[src/rtl/nibble_uart_tx.sv]
// nibble_uart_tx: pops 4-bit nibbles from an upstream FIFO and sends each
// as a start / 4 data (LSB first) / optional even parity / stop frame.
module nibble_uart_tx #(
   parameter int unsigned CLKS_PER_BIT = 8,
   parameter bit          PARITY_EN    = 1'b1
) (
   input  logic       clk,
   input  logic       reset,
   input  logic       enable,
   input  logic       fifo_empty,
   input  logic [3:0] fifo_q,
   output logic       fifo_pop,
   output logic       tx,
   output logic       busy,
   output logic [7:0] frame_cnt
);

   typedef enum logic [2:0] {
      IDLE,
      POP,
      LOAD,
      START,
      DATA,
      PARITY,
      STOP
   } state_e;

   localparam logic [7:0] BIT_LAST = 8'(CLKS_PER_BIT - 1);

   state_e     state_q;
   logic [3:0] shift_q;
   logic       par_q;
   logic [1:0] bit_idx_q;
   logic [7:0] cnt_q;
   logic [7:0] cnt_d;
   logic       bit_done;
   logic       tx_q;
   logic       pop_q;
   logic       busy_q;
   logic [7:0] frame_cnt_q;

   // Bit-time counter wraps to zero at the end of every serial bit.
   assign bit_done = (cnt_q == BIT_LAST);
   assign cnt_d    = bit_done ? 8'd0 : cnt_q + 8'd1;

   always_ff @(posedge clk) begin
      if (reset) begin
         state_q     <= IDLE;
         shift_q     <= 4'd0;
         par_q       <= 1'b0;
         bit_idx_q   <= 2'd0;
         cnt_q       <= 8'd0;
         tx_q        <= 1'b1;
         pop_q       <= 1'b0;
         busy_q      <= 1'b0;
         frame_cnt_q <= 8'd0;
      end else begin
         unique case (state_q)
            IDLE: begin
               tx_q <= 1'b1;
               if (enable && !fifo_empty) begin
                  state_q <= POP;
                  pop_q   <= 1'b1;
                  busy_q  <= 1'b1;
               end
            end
            POP: begin
               pop_q   <= 1'b0;
               state_q <= LOAD;
            end
            LOAD: begin
               // FIFO data is valid in the cycle after the pop strobe.
               shift_q   <= fifo_q;
               par_q     <= ^fifo_q;
               cnt_q     <= 8'd0;
               bit_idx_q <= 2'd0;
               tx_q      <= 1'b0;
               state_q   <= START;
            end
            START: begin
               cnt_q <= cnt_d;
               if (bit_done) begin
                  tx_q    <= shift_q[0];
                  state_q <= DATA;
               end
            end
            DATA: begin
               cnt_q <= cnt_d;
               if (bit_done) begin
                  bit_idx_q <= bit_idx_q + 2'd1;
                  shift_q   <= {1'b0, shift_q[3:1]};
                  if (bit_idx_q == 2'd3) begin
                     if (PARITY_EN) begin
                        tx_q    <= par_q;
                        state_q <= PARITY;
                     end else begin
                        tx_q    <= 1'b1;
                        state_q <= STOP;
                     end
                  end else begin
                     tx_q <= shift_q[1];
                  end
               end
            end
            PARITY: begin
               cnt_q <= cnt_d;
               if (bit_done) begin
                  tx_q    <= 1'b1;
                  state_q <= STOP;
               end
            end
            STOP: begin
               cnt_q <= cnt_d;
               if (bit_done) begin
                  state_q     <= IDLE;
                  busy_q      <= 1'b0;
                  frame_cnt_q <= frame_cnt_q + 8'd1;
               end
            end
            default: begin
               state_q <= IDLE;
               tx_q    <= 1'b1;
               pop_q   <= 1'b0;
               busy_q  <= 1'b0;
            end
         endcase
      end
   end

   assign fifo_pop  = pop_q;
   assign tx        = tx_q;
   assign busy      = busy_q;
   assign frame_cnt = frame_cnt_q;

endmodule
[config.mk]
export PLATFORM = ihp-sg13g2
export DESIGN_NAME = nibble_uart_tx
export DESIGN_NICKNAME = d
export VERILOG_FILES = /design/src/rtl/nibble_uart_tx.sv
export SDC_FILE = /design/constraint.sdc
export NUM_CORES = 1
export LEC_CHECK = 0
export ABC_AREA = 1
export BUFFER_PORTS_ARGS = -buffer_cell sg13g2_buf_1
export CAP_MARGIN = 20
export CORE_MARGIN = 24
export CORE_UTILIZATION = 58
export CTS_CLUSTER_SIZE = 5
export DETAILED_ROUTE_END_ITERATION = 8
export MAX_ROUTING_LAYER = Metal4
export PLACE_DENSITY = 0.91
export SYNTH_ARGS = -nofsm -noshare
export SYNTH_HDL_FRONTEND = slang
export SYNTH_SLANG_ARGS = --single-unit
export TNS_END_PERCENT = 1
[constraint.sdc]
create_clock -name clk -period 1.4 [get_ports clk]
set_input_delay 0.07 -clock clk [delete_from_list [all_inputs] [get_ports clk]]
set_output_delay 0.07 -clock clk [all_outputs]
set_load 0.05 [all_outputs]
Word level (Yosys, flattened, before mapping)
Cells that the tools add are included.
{"block": "classes", "reduce_logical": 16, "n_shift": 0, "multipliers": 0, "mux": 22, "n_eq_ne": 14, "n_bitwise": 3, "n_lt_le_gt_ge": 0, "add_sub_neg": 3, "div_mod_pow": 0}
{"op": "3-bit one-hot mux with 7 select lines", "count": 1}
{"op": "3-bit 2-to-1 mux", "count": 6}
{"op": "8-bit by 1-bit adder with 8-bit output, second input constant", "count": 2}
{"op": "8-bit one-hot mux with 2 select lines", "count": 1}
{"op": "2-bit != test, second input constant", "count": 6}
{"op": "5-bit OR reduction", "count": 2}
{"op": "3-bit equality test, second input constant", "count": 3}
{"op": "8-bit by 3-bit equality test with 1-bit output, second input constant", "count": 1}
{"op": "8-bit 2-to-1 mux", "count": 1}
{"op": "4-bit one-hot mux with 2 select lines", "count": 1}
{"op": "3-bit by 2-bit equality test with 1-bit output, second input constant", "count": 2}
{"op": "1-bit 2-to-1 mux", "count": 6}
{"op": "2-bit AND reduction", "count": 3}
{"op": "6-bit AND reduction", "count": 1}
{"op": "1-bit one-hot mux with 5 select lines", "count": 1}
{"op": "4-bit 2-to-1 mux", "count": 1}
{"op": "2-bit one-hot mux with 2 select lines", "count": 1}
{"op": "4-bit AND reduction", "count": 1}
{"op": "2-bit nonzero test", "count": 2}
{"op": "4-bit OR reduction", "count": 1}
{"op": "4-bit parity", "count": 1}
{"op": "3-bit by 1-bit equality test with 1-bit output, second input constant", "count": 1}
{"op": "3-bit logical NOT", "count": 1}
{"op": "1-bit NOT", "count": 3}
{"op": "9 further kinds", "count": 9}
{"block": "word_totals", "output_inout_bits": 11, "mem_count": 0, "ff_bits": 29, "latchBits": 0, "mem_bits_rw": 0, "in_bits": 8, "rom_bits": 0}

Depth between registers and ports, before layout
Gate-level depths: netlist of the first run.
{"block": "depth", "ltp_word": 4, "mapped_depth": 10, "mapped_depth_nobuf": 9}

Worst setup path after synthesis of the first run
No wires, ideal clock.
{"block": "synth_path", "path_kind": "register to register", "start": "register frame_cnt_q[0] (netlist: frame_cnt[0])", "end": "register frame_cnt_q[7] (netlist: frame_cnt[7])", "stages_incl_launch_ff": 7, "n_path_buf": 0, "setup_slack_ns": 0.422, "required_time_ns": 1.274, "t_arrival_ns": 0.851, "period_less_slack_ns": 0.978, "path_cell_list": "dfrbpq_1 -> nand3_1 -> nor2_1 -> nand2_1 -> xnor2_1 -> nand2_1 -> a21oi_1"}
{"block": "synth_via", "elab_chain_len": 1}
{"item": "start: declaration", "line": "40", "text": "logic [7:0] frame_cnt_q;"}
{"item": "start signal: assignment", "line": "117", "text": "frame_cnt_q <= frame_cnt_q + 8'd1;"}
{"item": "8-bit by 1-bit adder with 8-bit output", "line": "117"}
Every way passes these cells.
A chain may end at the register's enable or synchronous reset.

Worst setup path in the final report of the first run
{"block": "layout_path", "start": "register state_q[0]", "end": "register frame_cnt_q[6] (netlist: frame_cnt[6])"}
{"block": "layout_via", "elab_chain_len": 2}
{"item": "start: declaration", "line": "30", "text": "state_e state_q;"}
{"item": "start signal: assignment", "line": "48", "text": "state_q <= IDLE;"}
{"item": "start signal: assignment", "line": "62", "text": "state_q <= POP;"}
{"item": "start signal: assignment", "line": "69", "text": "state_q <= LOAD;"}
{"item": "3-bit equality test", "line": "58", "text": "unique case (state_q)"}
{"item": "2-bit AND reduction (no line)"}
Every way passes these cells.

==> metrics.md, run 1 <==
| Metric | Value |
|---|---|
| Outcome | `completed` |
| DR pass1 iterations | `4` |
| Post-Synthesis Cells | `205` |
| Largest net degree at the start of global routing | `9` |
| Gr usage total | `7.09%` |
| Die H | `roughly 120 um` |
| Buf+Inv Stages, Crit Path | `3` |
| Endpoints failing hold | `0` |
| Setup bufs post-CTS | `0` |
| Peak VDD IR | `between 0.006 and 0.007 V` |
| Syn avg cell area | `approximately 14 um2` |
| Area growth syn-to-layout | `16.4%` |
| Simple-gate share of the synthesized area | `a little under a third` |
| Dpl cells | `roughly 260` |
| Core Box Area | `a little under 5000 um2` |
| H-tree levels | `3` |
| Ant. Diodes | `0` |
| Yosys reg bits | `29` |
| Non-Filler Instances | `around 270` |
| CP max FO | `8` |
| Clock skew | `0.00546 ns` |
| Avg Vias per Cell | `between 5 and 6` |
| Flop pwr share | `57.9%` |
| RSZ-0062 raised after global routing | `no` |
| Layout Utilization | `between 70% and 80%` |
| Clk slew on worst S/H paths | `approximately 0.040 ns` |
| Crit start category | `flip-flop` |
| Worst-Margin Slew | `approximately 0.26 ns` |
| Synth area leaders | `dfrbpq_1 48%, nand2_1 9.6%, a21oi_1 8.3%` |
| Pleak | `98.7 nW` |
| Post-synth top area share | `between 40% and 50%` |
| Most used cell along the critical path | `inv_1` |
| Hold Crit Class | `input port to flip-flop` |
| Routed len/inst | `approximately 18 um` |
| Critical Setup Path Class | `flip-flop to flip-flop` |
| Relative slew slack | `about nine tenths` |
| WP data required | `approximately 1.5 ns` |
| CP delay by family, top | `simple AND/OR/NAND/NOR gates` |
| Cell taking the most area after synthesis | `dfrbpq_1` |
| Reg2reg start | `state_q[0]` |
| TNS Setup | `0 ns` |
| Port bufs | `18` |
| Share of layout cells above drive strength 1 | `under 10%` |
| Unique cell type count in the Yosys netlist | `22` |
| Slew Limit Fails | `0` |
| Max-fanout violation count | `0` |
| Slowest cell on the critical path | `dfrbpq_1` |
| Most frequent cells in the layout | `39 x nand2_1, 29 x dfrbpq_1, 29 x tiehi, 27 x a21oi_1, 26 x buf_1` |
| Post-DP HPWL | `3.81 mm` |
| Max Cap Viol | `0` |
| Worst-path cell chain | `inv_1 > nand3_1 > nor2_2 > buf_1 > nand2_2 > inv_1 > nor2_1 > nor3_1` |
| Final WS setup | `~0.22 ns` |
| Die area | `14,200 um2` |
| Routed wire length | `4.80 mm` |
| Xor/xnor share of the synthesized area | `3.44%` |
| Final min period | `about 1.2 ns` |
| Compound-cell area share of the yosys netlist | `roughly 11%` |
| Crit share post-route | `a little over four fifths` |
| Gr ovfl total | `0` |
| Hold Slack | `0.0500 ns` |
| Clock Sinks | `29` |
| Initial antenna violation count | `0` |
| Commonest non-fill, non-tap cell in the layout | `nand2_1` |
| Worst-Skew Late Latency | `0.22 ns` |
| Post_cts resized | `0` |
| # hold bufs at CTS | `0` |
| CP endpoint kind | `flip-flop` |
| Pwr per Cell Area | `between 600 and 700 nW/um2` |
| Design area | `3430 um2` |
| Clk network pwr share | `a little under a fifth` |
| Pre-CTS WS | `between 0.2 and 0.25 ns` |
| Via count | `1,413` |
| Die W | `between 100 and 150 um` |
| Register area share after synthesis | `48.2%` |
| Switch share | `26.2%` |
| Final #Nets | `between 200 and 300` |
| I/O pin cnt | `19` |
| CTS tree | `done` |
| Root Buffer | `buf_4` |
| Clock Tree Buf Depth | `2` |
| Initial Utilization | `61.0%` |
| Part of the power in combinational logic | `23.1%` |
| Worst Reg-to-Reg Cells | `8` |
| Mapped Area | `roughly 3000 um2` |
| Crit path DAT | `1.26 ns` |
| Vias in the first global route | `between 1,000 and 1,500` |
| Initial drt markers | `between 70 and 80` |
| First-pass GRT wire length | `7.98 mm` |
| CP peak stage delay | `between 0.2 and 0.25 ns` |
| Reg-to-reg endpoint | `frame_cnt[6]` |
| Row count | `18` |
| Hold_sp | `fifo_q[3]` |
| Tot Pwr | `2.32 mW` |
| Mux contribution to synthesized area | `0%` |
| Min-Delay Path Depth | `3` |
| Worst hold endpoint | `shift_q[3]` |
| TritonCTS buffer count | `9` |
| Total net switching power | `between 600 and 700 uW` |
| R2R setup slack | `about 0.22 ns` |
| Setup violations, final | `0` |
| Fillers | `254` |
| Routability congestion estimate | `0.585` |
| Synth warn | `1` |
| Pint | `roughly 1.7 mW` |
| Post-DRT Antenna Nets | `0` |
| Fmax | `851 MHz` |
| Area of placed instances | `about 3300 um2` |
| Main combinational cell family by area after synthesis | `simple AND/OR/NAND/NOR gates` |
| Drc violations | `0` |
| Tapcells | `0` |
==> registers in the layout, indices dropped and copies added (netlist names) <==
name       cells
state_q        3
bit_idx_q      2
par_q          1
fifo_pop       1
cnt_q          8
tx             1
frame_cnt      8
busy           1
shift_q        4
==> how the worst max path moves through the flow <==
stage | start | end | slack [ns] | depth (start not counted)
5_1_grt | cnt_q[0] | frame_cnt[6] | 0.10 | 9
3_3_place_gp | cnt_q[0] | frame_cnt[6] | 0.26 | 9
3_5_place_dp | cnt_q[0] | frame_cnt[6] | 0.24 | 9
6_report | state_q[0] | frame_cnt[6] | 0.22 | 8
4_1_cts | cnt_q[0] | frame_cnt[6] | 0.23 | 9
2_1_floorplan | frame_cnt[0] | frame_cnt[7] | 0.42 | 6
==> logic make-up after synthesis <==
family | after synthesis
AOI/OAI and AO/OA | 37
xor gates and xnor gates | 7
buffers and inverters | 23
DFF | 29
other | 1
and+or+nand+nor | 108
==> Yosys cell counts <==
master and count:
buf_1 1, inv_4 1, inv_1 17, nand3b_1 1, nor3_2 2, nand2_1 39, nor2b_1 16, nor2_1 16
o21ai_1 10, nand2_2 5, nor3_1 8, a21oi_1 27, and2_1 1, nor2_2 2, xnor2_1 7, nand4_1 1
inv_2 2, tiehi 1, nand2b_1 4, dfrbpq_1 29, nand3_1 13, buf_8 2
==> power by group through the flow <==
stage / registers (mW) / clock network (mW) / logic (mW)
after global routing: 1.35 / 0.493 / 0.603
after CTS: 1.34 / 0.451 / 0.530
final: 1.34 / 0.441 / 0.534
after global placement: 1.35 / 0 / 0.511
after detailed placement: 1.35 / 0 / 0.527
after floorplan: 1.36 / 0 / 0.425
==> routing by layer <==
metal | part of all wire [%] | GRT usage (%) | wire [um] | vias to the layer above
Metal1 | - | - | - | 785
Metal2 | 58 | 14.0 | 2800 | 605
Metal3 | 40 | 7.22 | 1900 | 23
Metal4 | 2.1 | 0 | 101 | 0
Metal5 | 0 | - | 0 | -
==> final cells by class <==
class	count	area [um2]	share of cell area, %
tie	29	210	6.13
clock inverter	3	16.3	0.475
inverter	20	118	3.43
multi-input combinational	152	1350	39.3
clock buffer	9	131	3.80
sequential	29	1420	41.4
timing repair buffer	26	189	5.49
==> tightest hold or removal path, delay by kind of cell <==
family | cells | cell delay, ns
buffers and inverters | 1 | 0.06
AOI/OAI and AO/OA | 1 | 0.05
and+or+nand+nor | 1 | 0.04
Note: power is estimated with default switching activity, not from simulation.
==> run 2: changes to the inputs <==
clock period = 1.2 ns   (was 1.4 ns; I/O delays follow)
==> run 2 against run 1 <==
Net effect: critical path type unchanged; die area unchanged; worst hold slack hardly changed; largest power group unchanged; core utilization is 1.5 points higher; largest cell class unchanged; combinational power up 16%; sequential share of layout area down 0.68 points.
==> metrics.md, run 2 (synthesis gave the netlist of run 1 again) <==
| Metric | Value |
|---|---|
| Post-DRT Antenna Nets | `0 (unchanged)` |
| Buf+Inv Stages, Crit Path | `3 (unchanged)` |
| Initial Utilization | `61.0% (unchanged)` |
| Layout Utilization | `72.5% (+1.5 points)` |
| Pint | `2.01 mW (+17%)` |
| Endpoints failing hold | `0 (unchanged)` |
| Worst-Skew Late Latency | `0.22 ns (about the same)` |
| Area growth syn-to-layout | `18.8%` |
| Row count | `18 (unchanged)` |
| Tot Pwr | `2.72 mW (+17%)` |
| Relative slew slack | `90.6% (+0.86 points)` |
| Root Buffer | `buf_4` |
| Gr usage total | `7.06% (-0.030 points)` |
| First-pass GRT wire length | `8.04 mm (+0.73%)` |
| Initial antenna violation count | `0 (unchanged)` |
| Total net switching power | `709 uW (+17%)` |
| Worst-Margin Slew | `0.236 ns (-0.0217 ns)` |
| CP endpoint kind | `flip-flop` |
| Vias in the first global route | `1,440 (+2.1%)` |
| Port bufs | `18 (unchanged)` |
| Post-DP HPWL | `3.80 mm (-0.33%)` |
| Drc violations | `0 (unchanged)` |
| Max-fanout violation count | `0 (unchanged)` |
| Routed wire length | `4.89 mm (+1.9%)` |
| Peak VDD IR | `0.00976 V (+56%)` |
| Die area | `14,200 um2 (unchanged)` |
| WP data required | `1.30 ns (-0.19 ns)` |
| Max Cap Viol | `0 (unchanged)` |
| TritonCTS buffer count | `9 (unchanged)` |
| Final WS setup | `0.0986 ns (-0.126 ns)` |
| Switch share | `26.1% (-0.090 points)` |
| Part of the power in combinational logic | `22.8% (-0.3 points)` |
| Hold Crit Class | `input port to flip-flop` |
| Via count | `1,436 (+1.6%)` |
| Slowest cell on the critical path | `dfrbpq_1` |
| Die H | `119 um (unchanged)` |
| Slew Limit Fails | `0 (unchanged)` |
| Clock Sinks | `29 (unchanged)` |
| Tapcells | `0 (unchanged)` |
| CP peak stage delay | `0.19 ns (-0.05 ns)` |
| Hold Slack | `0.0505 ns (+0.000491 ns)` |
| CP delay by family, top | `simple AND/OR/NAND/NOR gates` |
| Top layer used by detailed routing | `Metal4` |
| Metal2 wire length | `2.84 mm (+1.4%)` |
| Final min period | `1.10 ns (-0.0742 ns)` |
| Share of layout cells above drive strength 1 | `10.3% (+2.4 points)` |
| Clock skew | `0.00632 ns (+0.000863 ns)` |
| Initial drt markers | `82 (+14%)` |
| Routed len/inst | `17.9 um (about the same)` |
| Clock Tree Buf Depth | `2 (unchanged)` |
| Final #Nets | `280 (+1.8%)` |
| H-tree levels | `3 (unchanged)` |
| Commonest non-fill, non-tap cell in the layout | `nand2_1` |
| Most frequent cells in the layout | `38 x nand2_1, 30 x buf_1, 29 x tiehi, 26 x a21oi_1, 26 x dfrbpq_1` |
| Ant. Diodes | `0 (unchanged)` |
| Critical Setup Path Class | `flip-flop to flip-flop` |
| Outcome | `completed` |
| Gr ovfl total | `0 (unchanged)` |
| Setup violations, final | `0 (unchanged)` |
| Worst-path cell chain | `inv_1 > nand2b_1 > nor2_2 > nand2_2 > nor2_2 > buf_8 > nand2_2 > inv_1 > nand2_1 > nor2b_1` |
| Crit share post-route | `91.8% (+7.8 points)` |
| Pre-CTS WS | `0.0953 ns (-0.148 ns)` |
| Wire length on Metal3 | `1.92 mm (+1.4%)` |
| Crit path DAT | `1.20 ns (-0.06 ns)` |
| I/O pin cnt | `19 (unchanged)` |
| Die W | `119 um (unchanged)` |
| Clk network pwr share | `19.3% (+0.3 points)` |
| Clk slew on worst S/H paths | `0.04 ns (about the same)` |
| CP max FO | `7 (-1)` |
| CTS tree | `done` |
| DR pass1 iterations | `4 (unchanged)` |
| Core Box Area | `4830 um2 (unchanged)` |
| Pwr per Cell Area | `775 nW/um2 (+15%)` |
| Fmax | `908 MHz (+6.7%)` |
| Crit start category | `flip-flop` |
| Area of placed instances | `3290 um2 (+0.22%)` |
| Avg Vias per Cell | `5.26 (-0.23%)` |
| Design area | `3510 um2 (+2.1%)` |
| R2R setup slack | `0.1 ns (-0.13 ns)` |
| Pleak | `101 nW (+2.1%)` |
| Largest net degree at the start of global routing | `9 (unchanged)` |
| Wire length on Metal4 | `126 um (+25%)` |
| Flop pwr share | `57.9% (about the same)` |
| Routability congestion estimate | `0.604 (+3.2%)` |
| RSZ-0062 raised after global routing | `yes` |
-- run 2: path summary, 6_finish.rpt --
path                              startpoint            to  depth (start not counted)
worst max-delay path                cnt_q[5]  frame_cnt[1]                         10
worst min-delay path               fifo_q[3]    shift_q[3]                          3
worst max register to register      cnt_q[5]  frame_cnt[1]                         10
worst min register to register  bit_idx_q[1]  bit_idx_q[1]                          2
-- run 2: timing repair --
item / 4_1_cts / 5_1_grt
setup buffers: 0 / 4
hold buffers: 0 / 0
setup endpoints to repair: 0 / 7
resized for setup: 0 / 6
-- run 2: routing by layer --
metal | vias up | global-route usage, %
Metal4 | 0 | 0
Metal5 | - | -
Metal1 | 799 | -
Metal3 | 24 | 7.42
Metal2 | 613 | 13.6
-- run 2: per-stage QoR --
step,setup TNS [ns],cells
floorplan,0,233
global placement,0,257
detailed placement,0,257
CTS,0,269
global route,-0.0207,273
finish,0,273
-- run 2: area by class of cell --
| cell class | count | area [um2] |
|---|---|---|
| repair buffers | 31 | 241 |
| clock buffers | 9 | 131 |
| clock inverters | 3 | 16.3 |
| flip-flops and latches | 29 | 1430 |
| tie cells | 29 | 210 |
| inverters | 20 | 118 |
| fillers | 222 | 1330 |
| multi-input cells | 152 | 1360 |
-- run 2: power groups by stage --
stage | clock [mW] | sequential [mW] | combinational (mW)
4_1_cts | 0.535 | 1.57 | 0.613
3_3_place_gp | 0 | 1.58 | 0.604
6_report | 0.525 | 1.57 | 0.618
5_1_grt | 0.580 | 1.59 | 0.710
2_1_floorplan | 0 | 1.59 | 0.496
3_5_place_dp | 0 | 1.58 | 0.610
-- run 2: worst register-to-register path, stage delays in order, from the launching register on --
cell and delay (ns):
dfrbpq_1 0.19, inv_1 0.06, nand2b_1 0.08, nor2_2 0.08, nand2_2 0.11, nor2_2 0.09, buf_8 0.10, nand2_2 0.04
inv_1 0.06, nand2_1 0.09, nor2b_1 0.09
